$ cat src/rtl/game_clock_pkg.sv
// Shared types and helpers for the scoreboard game-clock region.
package game_clock_pkg;

    localparam int unsigned DIGIT_W = 4;
    localparam int unsigned MMSS_W  = 4 * DIGIT_W;

    // Run/pause sequencer states
    typedef enum logic [1:0] {
        IDLE    = 2'd0,
        RUNNING = 2'd1,
        PAUSED  = 2'd2,
        EXPIRED = 2'd3
    } clk_state_e;

    // One BCD digit
    typedef logic [DIGIT_W-1:0] bcd_t;

    // MM:SS time as four BCD digits, most significant first
    typedef struct packed {
        bcd_t m_tens;
        bcd_t m_ones;
        bcd_t s_tens;
        bcd_t s_ones;
    } mmss_t;

    localparam mmss_t ZERO_TIME = mmss_t'(MMSS_W'(0));

    // True when every digit is a legal BCD value and seconds tens is 0..5
    function automatic logic mmss_valid(input mmss_t t);
        return (t.m_tens <= 4'd9) && (t.m_ones <= 4'd9) &&
               (t.s_tens <= 4'd5) && (t.s_ones <= 4'd9);
    endfunction

endpackage

$ cat src/rtl/mmss_bcd_dec.sv
// Combinational one-second BCD decrement of an MM:SS value, saturating at 00:00.
module mmss_bcd_dec
    import game_clock_pkg::*;
(
    input  mmss_t t_in,
    output mmss_t t_out,
    output logic  is_zero
);

    // Ripple the borrow from seconds ones up through minutes tens
    always_comb begin
        t_out = t_in;
        if (t_in != ZERO_TIME) begin
            if (t_in.s_ones != 4'd0) begin
                t_out.s_ones = t_in.s_ones - 4'd1;
            end else begin
                t_out.s_ones = 4'd9;
                if (t_in.s_tens != 4'd0) begin
                    t_out.s_tens = t_in.s_tens - 4'd1;
                end else begin
                    t_out.s_tens = 4'd5;
                    if (t_in.m_ones != 4'd0) begin
                        t_out.m_ones = t_in.m_ones - 4'd1;
                    end else begin
                        t_out.m_ones = 4'd9;
                        t_out.m_tens = t_in.m_tens - 4'd1;
                    end
                end
            end
        end
        is_zero = (t_out == ZERO_TIME);
    end

endmodule

$ cat src/rtl/game_clock_ctrl.sv
// Game-clock sequencer: MM:SS countdown, run/pause FSM and frame-aligned display shadow.
module game_clock_ctrl
    import game_clock_pkg::*;
#(
    parameter int unsigned CLK_HZ   = 25_000_000,
    parameter logic [7:0]  START_MM = 8'h12,
    parameter logic [7:0]  START_SS = 8'h00
) (
    input  logic        clk,
    input  logic        rst_n,
    input  logic        start_stop,
    input  logic        clock_reset,
    input  logic        load,
    input  logic [15:0] load_time,
    input  logic        frame_start,
    output logic [3:0]  min_tens,
    output logic [3:0]  min_ones,
    output logic [3:0]  sec_tens,
    output logic [3:0]  sec_ones,
    output logic        colon_on,
    output logic        running,
    output logic        expired,
    output logic        load_err
);

    localparam int unsigned     PRE_W      = (CLK_HZ > 1) ? $clog2(CLK_HZ) : 1;
    localparam logic [PRE_W-1:0] PRE_MAX   = PRE_W'(CLK_HZ - 1);
    localparam logic [PRE_W-1:0] PRE_HALF  = PRE_W'(CLK_HZ / 2);
    localparam mmss_t           START_TIME = mmss_t'({START_MM, START_SS});

    clk_state_e       state_q, state_d;
    mmss_t            time_q, time_d;
    logic [PRE_W-1:0] pre_q, pre_d;
    mmss_t            dec_time;
    logic             dec_zero;
    logic             count_en;
    logic             expire_c;
    logic             load_err_d;
    logic             colon_c;
    mmss_t            disp_q;
    logic             colon_q;
    logic             running_q;
    logic             expired_q;
    logic             load_err_q;

    mmss_bcd_dec u_dec (
        .t_in    (time_q),
        .t_out   (dec_time),
        .is_zero (dec_zero)
    );

    // State register
    always_ff @(posedge clk or negedge rst_n) begin
        if (!rst_n) begin
            state_q <= IDLE;
        end else begin
            state_q <= state_d;
        end
    end

    // Next state, next time/prescaler; clock_reset beats load beats start_stop
    always_comb begin
        state_d    = state_q;
        time_d     = time_q;
        pre_d      = pre_q;
        load_err_d = 1'b0;
        expire_c   = 1'b0;
        // The prescaler freezes on the cycle a pulse moves us out of RUNNING
        count_en   = (state_q == RUNNING) && !clock_reset && !(start_stop && !load);

        if (clock_reset) begin
            state_d = IDLE;
            time_d  = START_TIME;
            pre_d   = '0;
        end else if (load) begin
            if ((state_q == IDLE) || (state_q == PAUSED)) begin
                if (mmss_valid(mmss_t'(load_time))) begin
                    time_d = mmss_t'(load_time);
                    pre_d  = '0;
                end else begin
                    load_err_d = 1'b1;
                end
            end
        end else if (start_stop) begin
            case (state_q)
                IDLE:    if (time_q != ZERO_TIME) state_d = RUNNING;
                RUNNING: state_d = PAUSED;
                PAUSED:  state_d = RUNNING;
                default: state_d = state_q;
            endcase
        end

        if (count_en) begin
            if (pre_q == PRE_MAX) begin
                pre_d  = '0;
                time_d = dec_time;
                if (dec_zero) begin
                    state_d  = EXPIRED;
                    expire_c = 1'b1;
                end
            end else begin
                pre_d = pre_q + PRE_W'(1);
            end
        end
    end

    // Colon blinks on-phase first while running, steady otherwise
    always_comb begin
        colon_c = 1'b1;
        if (state_q == RUNNING) begin
            colon_c = (pre_q < PRE_HALF);
        end
    end

    // Countdown time and prescaler
    always_ff @(posedge clk or negedge rst_n) begin
        if (!rst_n) begin
            time_q <= START_TIME;
            pre_q  <= '0;
        end else begin
            time_q <= time_d;
            pre_q  <= pre_d;
        end
    end

    // Status outputs; running drops together with the expiry update
    always_ff @(posedge clk or negedge rst_n) begin
        if (!rst_n) begin
            running_q  <= 1'b0;
            expired_q  <= 1'b0;
            load_err_q <= 1'b0;
        end else begin
            running_q  <= (state_q == RUNNING) && !expire_c;
            expired_q  <= (state_d == EXPIRED);
            load_err_q <= load_err_d;
        end
    end

    // Display shadow: capture only on frame_start so a frame never tears
    always_ff @(posedge clk or negedge rst_n) begin
        if (!rst_n) begin
            disp_q  <= START_TIME;
            colon_q <= 1'b1;
        end else if (frame_start) begin
            disp_q  <= time_q;
            colon_q <= colon_c;
        end
    end

    assign min_tens = disp_q.m_tens;
    assign min_ones = disp_q.m_ones;
    assign sec_tens = disp_q.s_tens;
    assign sec_ones = disp_q.s_ones;
    assign colon_on = colon_q;
    assign running  = running_q;
    assign expired  = expired_q;
    assign load_err = load_err_q;

endmodule
$ cat config.mk
export PLATFORM = asap7
export DESIGN_NAME = game_clock_ctrl
export DESIGN_NICKNAME = d
export VERILOG_FILES = /design/src/rtl/game_clock_pkg.sv /design/src/rtl/mmss_bcd_dec.sv /design/src/rtl/game_clock_ctrl.sv
export SDC_FILE = /design/constraint.sdc
export NUM_CORES = 1
export LEC_CHECK = 0
export BUFFER_PORTS_ARGS = -buffer_cell BUFx3_ASAP7_75t_R
export CELL_PAD_IN_SITES_DETAIL_PLACEMENT = 1
export CELL_PAD_IN_SITES_GLOBAL_PLACEMENT = 1
export CORE_AREA = 1.5 1.5 13.6 13.8
export CORNER = TC
export DETAILED_ROUTE_END_ITERATION = 12
export DIE_AREA = 0 0 15.1 15.3
export PLACE_DENSITY = 0.67
export REMOVE_ABC_BUFFERS = 1
export SYNTH_ARGS = -nofsm -noshare
export SYNTH_HDL_FRONTEND = slang
export SYNTH_SLANG_ARGS = --single-unit
$ cat constraint.sdc
# times in ps, capacitances in fF
create_clock -name clk -period 440 [get_ports clk]
set_input_delay 22 -clock clk [delete_from_list [all_inputs] [get_ports clk]]
set_output_delay 22 -clock clk [all_outputs]
set_load 2 [all_outputs]
==> results of run 1 <==
[layout by cell type (no fill, tap or decap), types with 13 or more instances in the layout]
cell         instances
DFFASRHQNx1         63
TIEHIx1             63
NAND2x1             51
BUFx3               50
INVx1               46
OA21x2              33
AO21x1              27
OR3x1               21
AND3x1              20
OA211x2             17
OAI21x1             15
OR4x1               14
OR2x2               13
AND2x2              13
[cell families after synthesis]
logic type                Yosys count  synth area share [%]
AOI/OAI and AO/OA                 107                 20.83
other                               1               0.07706
DFF                                63                 42.08
buffers and inverters              76                 8.169
and+or+nand+nor                   162                 26.59
xor gates and xnor gates            8                 2.260
[registers in the layout, summed over array words and instances (netlist names)]
name / count
running: 1
sec_ones: 4
time_q: 16
expired: 1
sec_tens: 4
pre_q: 25
colon_on: 1
state_q: 2
min_ones: 4
load_err: 1
min_tens: 4
[final timing paths]
check | startpoint | endpoint | cells after the start
min | load_time[4] | time_q[4]$_DFF_PN0_ | 3
max in group asynchronous | rst_n | colon_on$_DFFE_PN1P_ | 2
min reg2reg | pre_q[9]$_DFFE_PN0P_ | pre_q[9]$_DFFE_PN0P_ | 1
max reg2reg | pre_q[0]$_DFFE_PN0P_ | pre_q[18]$_DFFE_PN0P_ | 6
max | pre_q[0]$_DFFE_PN0P_ | pre_q[18]$_DFFE_PN0P_ | 6
min in group asynchronous | rst_n | min_tens[2]$_DFFE_PN0P_ | 2
[where the power goes]
part	switching, W	leakage, nW	total (W)	internal (W)
Clock	0.0000601	2.95	0.000155	0.0000951
Combinational	0.0000349	38.4	0.0000614	0.0000265
Sequential	0.00000410	9.68	0.000117	0.000113
Total	0.0000991	51.1	0.000334	0.000235
[per-layer routing]
metal | GRT usage (%) | wire (um) | vias to the layer above
M1 | - | - | 1567
M2 | 15.67 | 543 | 2384
M3 | 12.22 | 556 | 169
M4 | 1.874 | 74 | 34
M5 | 2.490 | 38 | 0
M6 | 0 | 0 | 0
M7 | 0 | 0 | -
[layout make-up]
class	instances	area [sq um]	share of cell area, %
Tap cell	90	2.624	3.941
Timing Repair Buffer	57	4.884	7.335
Sequential cell	63	23.88	35.87
Tie cell	63	2.756	4.138
Inverter	46	2.012	3.022
Clock buffer	16	2.231	3.350
Multi-Input combinational cell	277	28.20	42.35
[stage by stage]
stage	std cells	setup WS (ps)
2_1_floorplan	449	26.63
6_report	612	57.26
4_1_cts	611	56.98
3_5_place_dp	589	61.22
5_1_grt	612	45.79
3_3_place_gp	589	68.94
[critical path, stage by stage (launching register included)]
cell         delay (ps)
DFFASRHQNx1          79
OR5x1                68
OR4x1                56
AO31x2               50
OR4x1                52
XOR2x2               36
AND2x2               19
[repair_timing]
action,CTS,global route
setup endpoints to repair,0,0
hold endpoints to repair,64,1
hold buffers,6,1
resized for setup,0,0
==> results.json, run 1 <==
{
  "syn_area_sq_um": 56.76,
  "slew_viol_final": 0,
  "crit_required_ps": 486,
  "syn_to_final_growth_pct": 17.31,
  "num_vias": 4154,
  "cts_inserted_buffers": 9,
  "ys_seq_elements": 63,
  "startpoint_type": "register",
  "nets": 539,
  "crit_fanout": 17,
  "post_drt_wl_per_cell_um": 1.980,
  "finalPower_w": 0.0003337,
  "hp-class": "in2reg",
  "ant_nets": 0,
  "clock-sinks": 63,
  "relSlewSlack_pct": 38.35,
  "hold_violations": 0,
  "p_per_area_mw_per_mm2": 5011,
  "synth-main-ff-cell": "DFFASRHQNx1",
  "cap_viol_max_count": 0,
  "via_per_inst": 6.788,
  "synthMostInstantiatedCell": "DFFASRHQNx1",
  "finalSetupViolCount": 0,
  "crit_path_end_kind": "register",
  "numPortBuffers": 41,
  "min_period_ps": 382.7,
  "whs_ps": 6.732,
  "syn_inst": 417,
  "drt_iter0_drc": 87,
  "cts_tree": "done",
  "synth_area_leaders": "DFFASRHQNx1, NAND2x1, OA21x2, AO21x1, INVx1",
  "yosysTopAreaCell": "DFFASRHQNx1",
  "ys_seq_area_share_pct": 42.08,
  "crit_arrival_ps": 428,
  "placed_area_sq_um": 63.85,
  "yosysWarnings": 1,
  "dieHeight_um": 15.30,
  "synth_top_area_share_pct": 42.08,
  "stdcell_area_sq_um": 66.59,
  "clock.fmax_mhz": 2613,
  "nFillCells": 975,
  "fp.dieW_um": 15.10,
  "dieArea_sq_um": 231.0,
  "avgSynthCellArea_sq_um": 0.1361,
  "grt_max_degree": 64,
  "path_class": "reg2reg",
  "rows": 45,
  "grt_setup_unrepaired": "false",
  "ctsHtreeMaxLevel": 3,
  "status": "finished clean",
  "synthDistinctLibCells": 30,
  "io_pins": 42,
  "p_leak_nw": 51.08,
  "ir_worst_vdd_mv": 1.348,
  "initial_core_util_pct": 38.79,
  "insertion_delay_ps": 62,
  "ys_async_sr_fraction_pct": 100.0,
  "grt_overflow": 0,
  "grt_pass1_wl_um": 1922,
  "hpwl_um": 871.7,
  "path_clk_slew_ps": 21,
  "place.gp.congestion": 0.5449,
  "ys_top_cells_by_count": "DFFASRHQNx1, NAND2x1, INVx1",
  "finalCritPeriodShare_pct": 86.99,
  "first_pass_iters": 4,
  "postCtsSetupBuffers": 0,
  "cts_max_path_buffers": 2,
  "grt.total_usage_pct": 6.585,
  "wl_um": 1212,
  "post-route-util_pct": 45.51,
  "worst_pin_slew_ps": 197.3,
  "grt_pass1_vias": 3862,
  "finalSetupTns_ps": 0,
  "drive_gt1_share_pct": 31.42,
  "n_antenna_cell": 0,
  "r2r_slack_ps": 57,
  "drc": 0,
  "coreArea_sq_um": 146.3,
  "clock_skew_ps": 3.909,
  "root_buffer": "BUFx4"
}
(Power assumes the default switching activity.)
==> inputs of run 2 (changes only) <==
--- a/config.mk
+++ b/config.mk
@@ -8,12 +8,14 @@
 export BUFFER_PORTS_ARGS = -buffer_cell BUFx3_ASAP7_75t_R
 export CELL_PAD_IN_SITES_DETAIL_PLACEMENT = 1
 export CELL_PAD_IN_SITES_GLOBAL_PLACEMENT = 1
-export CORE_AREA = 1.5 1.5 13.6 13.8
+export CORE_AREA = 1.5 1.5 14.2 14.4
 export CORNER = TC
 export DETAILED_ROUTE_END_ITERATION = 12
-export DIE_AREA = 0 0 15.1 15.3
-export PLACE_DENSITY = 0.67
+export DIE_AREA = 0 0 15.7 15.9
+export PLACE_DENSITY = 0.68
 export REMOVE_ABC_BUFFERS = 1
 export SYNTH_ARGS = -nofsm -noshare
 export SYNTH_HDL_FRONTEND = slang
+export SYNTH_HIERARCHICAL = 1
+export SYNTH_MINIMUM_KEEP_SIZE = 0
 export SYNTH_SLANG_ARGS = --single-unit
==> results.json, run 2 <==
{
  "grt.total_usage_pct": 7.453,
  "numPortBuffers": 41,
  "crit_required_ps": 487,
  "drive_gt1_share_pct": 32.65,
  "grt_pass1_wl_um": 2366,
  "internal-power_w": 0.0002113,
  "hpwl_um": 1121,
  "dieArea_sq_um": 249.6,
  "final_common_cell": "INVx1",
  "ir_worst_vdd_mv": 1.059,
  "insertion_delay_ps": 63,
  "largest-register": "pre_q",
  "syn_inst": 486,
  "cts_resized": 0,
  "slew_viol_final": 0,
  "worst_pin_slew_ps": 200.0,
  "first_pass_iters": 3,
  "p_sw_w": 0.0001084,
  "reg_top3": "pre_q x25, time_q x16",
  "largest_reg_flops": 25,
  "finalSetupViolCount": 0,
  "cts_inserted_buffers": 9,
  "dieHeight_um": 15.90,
  "place.gp.congestion": 0.5577,
  "clock-sinks": 63,
  "grt_max_degree": 64,
  "path_cells": "INVx1 > OR4x1 > NOR2x2 > AO32x1 > AND5x1 > AND4x2 > AND3x1 > OA21x2",
  "drt_iter0_drc": 88,
  "yosysWarnings": 33,
  "ys_top_cells_by_count": "INVx1, DFFASRHQNx1, OA21x2",
  "relSlewSlack_pct": 37.51,
  "cts_tree": "done",
  "nets": 606,
  "crit_fanout": 9,
  "cap_viol_max_count": 0,
  "synthDistinctLibCells": 40,
  "grt_pass1_vias": 4503,
  "fp.dieW_um": 15.70,
  "n_antenna_cell": 0,
  "hp-class": "in2reg",
  "finalSetupTns_ps": 0,
  "path_class": "reg2reg",
  "root_buffer": "BUFx4",
  "path_clk_slew_ps": 22,
  "max_stage_delay_ps": 74,
  "m2_length_um": 659,
  "num_vias": 4851,
  "post_drt_wl_per_cell_um": 2.227,
  "ys_async_sr_fraction_pct": 100.0,
  "slowest_stage": "OR4x1",
  "route.m4.wl_um": 96,
  "ctsHtreeMaxLevel": 3,
  "finalCritPeriodShare_pct": 90.51,
  "p_seq_share_pct": 36.7,
  "synthMostInstantiatedCell": "INVx1",
  "crit_path_end_kind": "register",
  "drc": 0,
  "ys_seq_area_share_pct": 37.86,
  "grt_setup_unrepaired": "false",
  "syn_to_final_growth_pct": 14.26,
  "syn_area_sq_um": 63.09,
  "yosysTopAreaCell": "DFFASRHQNx1",
  "ys_seq_elements": 63,
  "startpoint_type": "register",
  "whs_ps": 5.465,
  "switching_share_pct": 33.91,
  "coreArea_sq_um": 160.4,
  "cts_max_path_buffers": 2,
  "clock_skew_ps": 4.154,
  "crit_arrival_ps": 445,
  "avgSynthCellArea_sq_um": 0.1298,
  "ant_nets": 0,
  "wl_um": 1519,
  "io_pins": 42,
  "synth-main-ff-cell": "DFFASRHQNx1",
  "initial_core_util_pct": 39.34,
  "p_leak_nw": 56.18,
  "comb_power_share_pct": 22.5,
  "clkPwrFrac_pct": 40.9,
  "via_per_inst": 7.113,
  "status": "finished clean",
  "synth_top_area_share_pct": 37.86,
  "clock.fmax_mhz": 2511,
  "rows": 47,
  "synth_area_leaders": "DFFASRHQNx1, OA21x2, OR3x1, INVx1, NAND2x1",
  "final_cell_mix": "INVx1, DFFASRHQNx1, TIEHIx1",
  "min_period_ps": 398.3,
  "grt_overflow": 0,
  "hold_violations": 0,
  "m3_length_um": 727,
  "p_per_area_mw_per_mm2": 4437
}
[run 2: worst max-delay path: cells and delay by family, from the launching register on]
kind                   cells  cell delay (ps)
buffers and inverters      1               37
AND/OR/NAND/NOR            5              216
flip-flops                 1               68
AO/OA/AOI/OAI              2               57
[run 2: final cells by class]
class                           count  area (sq um)
Timing Repair Buffer               52         4.491
Clock buffer                       13         1.575
Sequential cell                    63         23.88
Tie cell                           63         2.756
Clock inverter                      2        0.1458
Multi-Input combinational cell    316         33.04
Inverter                           79         3.455
Tap cell                           94         2.741
Fill cell                        1080         88.27
[run 2: final timing paths]
path / from / to / slack [ps] / depth (start not counted)
max: time_q[2]$_DFF_PN0_ / expired$_DFF_PN0_ / 42 / 8
min: load / expired$_DFF_PN0_ / 5 / 4
max reg2reg: time_q[2]$_DFF_PN0_ / expired$_DFF_PN0_ / 42 / 8
min reg2reg: pre_q[13]$_DFFE_PN0P_ / pre_q[13]$_DFFE_PN0P_ / 66 / 1
max in group asynchronous: rst_n / time_q[12]$_DFF_PN1_ / 344 / 2
min in group asynchronous: rst_n / min_tens[2]$_DFFE_PN0P_ / 9 / 2
[run 2: logic make-up (layout without fill, tap and decap cells)]
family,after synthesis,after routing,synth area share (%)
AOI/OAI and AO/OA,130,130,23.99
xor gates and xnor gates,1,1,0.2542
buffers and inverters,106,146,9.706
DFF,63,63,37.86
other,1,63,0.06933
and+or+nand+nor,185,185,28.13
[run 2: stage by stage]
stage | instance area, sq um | util, % | total power (W) | std cells | setup slack, ps
after floorplan | 63.13 | - | 0.0001670 | 521 | 53.77
after global placement | 70.07 | 43.70 | 0.0001911 | 663 | 57.14
after detailed placement | 70.07 | 43.70 | 0.0001917 | 663 | 50.50
after CTS | 72.08 | 44.95 | 0.0003220 | 682 | 45.13
after global routing | 72.08 | 44.95 | 0.0003318 | 682 | 33.96
final | 72.08 | 44.95 | 0.0003198 | 682 | 41.75
[run 2: power by group through the flow]
stage / Clock, W / Sequential, W / Combinational (W)
floorplan: 0 / 0.000120 / 0.0000472
global placement: 0 / 0.000120 / 0.0000706
detailed placement: 0 / 0.000121 / 0.0000710
CTS: 0.000133 / 0.000117 / 0.0000720
global route: 0.000138 / 0.000118 / 0.0000760
finish: 0.000131 / 0.000117 / 0.0000718
[run 2: per-layer routing]
metal  up-vias  track usage [%]  part of all wire [%]
M4          31            1.436                   6.3
M6           0                0                     0
M5           0            2.302                   2.3
M2        2794            18.17                    43
M7           -                0                     0
M1        1819                -                     -
M3         207            14.35                    48
[run 2: what timing repair did]
action,4_1_cts,5_1_grt
setup buffers,0,0
endpoints found under the hold margin,44,0
hold buffers,4,0
==> inputs of run 3 (changes only) <==
--- a/config.mk
+++ b/config.mk
@@ -13,6 +13,7 @@
 export DETAILED_ROUTE_END_ITERATION = 12
 export DIE_AREA = 0 0 15.7 15.9
 export PLACE_DENSITY = 0.68
+export RECOVER_POWER = 25
 export REMOVE_ABC_BUFFERS = 1
 export SYNTH_ARGS = -nofsm -noshare
 export SYNTH_HDL_FRONTEND = slang
==> results.json, run 3 (synthesis results as in run 2) <==
{
  "status": "finished clean",
  "cap_viol_max_count": 0,
  "post_layout_nonfiller_instances": 682,
  "path_cells": "INVx1 > OR4x1 > NOR2x2 > AO32x1 > AND5x1 > AND4x2 > AND3x1 > OA21x2",
  "p_per_area_mw_per_mm2": 4434,
  "clock-sinks": 63,
  "crit_required_ps": 487,
  "final_common_cell": "INVx1",
  "insertion_delay_ps": 63,
  "path_class": "reg2reg",
  "wl_um": 1513,
  "clock_skew_ps": 4.206,
  "grt_overflow": 0,
  "finalSetupViolCount": 0,
  "crit_path_end_kind": "register",
  "hpwl_um": 1121,
  "p_leak_nw": 56.15,
  "grt_pass1_vias": 4503,
  "final_cell_mix": "INVx1, DFFASRHQNx1, TIEHIx1",
  "dieHeight_um": 15.90,
  "cts_inserted_buffers": 9,
  "startpoint_type": "register",
  "numPortBuffers": 41,
  "root_buffer": "BUFx4",
  "dp_cells": 663,
  "rows": 47,
  "placed_area_sq_um": 70.07,
  "cts_max_path_buffers": 2,
  "largest-register": "pre_q",
  "num_vias": 4805,
  "via_per_inst": 7.045,
  "grt_setup_unrepaired": "false",
  "nets": 606,
  "finalPower_w": 0.0003195,
  "io_pins": 42,
  "post_drt_wl_per_cell_um": 2.218,
  "path_clk_slew_ps": 22,
  "cts_resized": 0,
  "reg_top3": "pre_q x25, time_q x16",
  "fp.dieW_um": 15.70,
  "first_pass_iters": 4,
  "grt_pass1_wl_um": 2366,
  "ctsHtreeMaxLevel": 3,
  "postCtsSetupBuffers": 0,
  "finalCritPeriodShare_pct": 90.39,
  "coreArea_sq_um": 160.4,
  "slowest_stage": "OR4x1",
  "stdcell_area_sq_um": 72.07,
  "hold_violations": 0,
  "m2_length_um": 657,
  "crit_buf_inv": 1,
  "grt_max_degree": 64,
  "cts_tree": "done",
  "ctsHoldBuffers": 4,
  "m3_length_um": 722,
  "drt_iter0_drc": 100,
  "ir_worst_vdd_mv": 1.059,
  "crit_fanout": 9,
  "drive_gt1_share_pct": 32.65,
  "n_antenna_cell": 0,
  "initial_core_util_pct": 39.34,
  "relSlewSlack_pct": 7.425,
  "crit_arrival_ps": 445,
  "min_period_ps": 397.7,
  "largest_reg_flops": 25,
  "slew_viol_final": 0,
  "hp-class": "in2reg",
  "syn_to_final_growth_pct": 14.24,
  "dieArea_sq_um": 249.6,
  "place.gp.congestion": 0.5577,
  "worst_pin_slew_ps": 296.2,
  "route.m4.wl_um": 97,
  "clock.fmax_mhz": 2514,
  "drc": 0,
  "ant_nets": 0,
  "crit_family": "simple AND/OR/NAND/NOR gates",
  "finalSetupTns_ps": 0,
  "max_stage_delay_ps": 74,
  "grt.total_usage_pct": 7.453
}
## run 3: worst register-to-register path: stages (launching register included)
cell         delay [ps]
DFFASRHQNx1          68
INVx1                37
OR4x1                75
NOR2x2               32
AO32x1               32
AND5x1               42
AND4x2               37
AND3x1               34
OA21x2               26
## run 3: cell type report
type                            instances  area [sq um]
Fill cell                            1081         88.28
Clock inverter                          2        0.1458
Tap cell                               94         2.741
Multi-Input combinational cell        316         33.04
Sequential cell                        63         23.88
Inverter                               79         3.455
Clock buffer                           13         1.575
Tie cell                               63         2.756
Timing Repair Buffer                   52         4.476
## run 3: metal layers
layer | global-route usage (%) | share of wire (%)
M7 | 0 | 0
M4 | 1.436 | 6.4
M5 | 2.302 | 2.3
M3 | 14.35 | 48
M6 | 0 | 0
M2 | 18.17 | 43
## run 3: final timing paths
path	startpoint	end	slack [ps]	depth (start not counted)
setup / recovery	time_q[2]$_DFF_PN0_	expired$_DFF_PN0_	42	8
hold / removal	load	expired$_DFF_PN0_	5	4
setup reg to reg	time_q[2]$_DFF_PN0_	expired$_DFF_PN0_	42	8
hold reg to reg	pre_q[13]$_DFFE_PN0P_	pre_q[13]$_DFFE_PN0P_	66	1
max in group asynchronous	rst_n	time_q[12]$_DFF_PN1_	283	2
min in group asynchronous	rst_n	min_tens[2]$_DFFE_PN0P_	32	2
## run 3: power by group
part / switching, W / total, W / internal, W
clock network: 0.0000633 / 0.000130 / 0.0000672
registers: 0.00000393 / 0.000117 / 0.000113
logic: 0.0000409 / 0.0000717 / 0.0000308
## run 3: stage by stage
step           hold WS (ps)  util [%]  setup WS (ps)
2_1_floorplan        -4.668         -          53.77
3_3_place_gp          58.99     43.70          57.14
3_5_place_dp          59.04     43.70          50.50
4_1_cts               2.686     44.95          45.13
5_1_grt               2.936     44.94          33.96
6_report              5.336     44.94          42.29
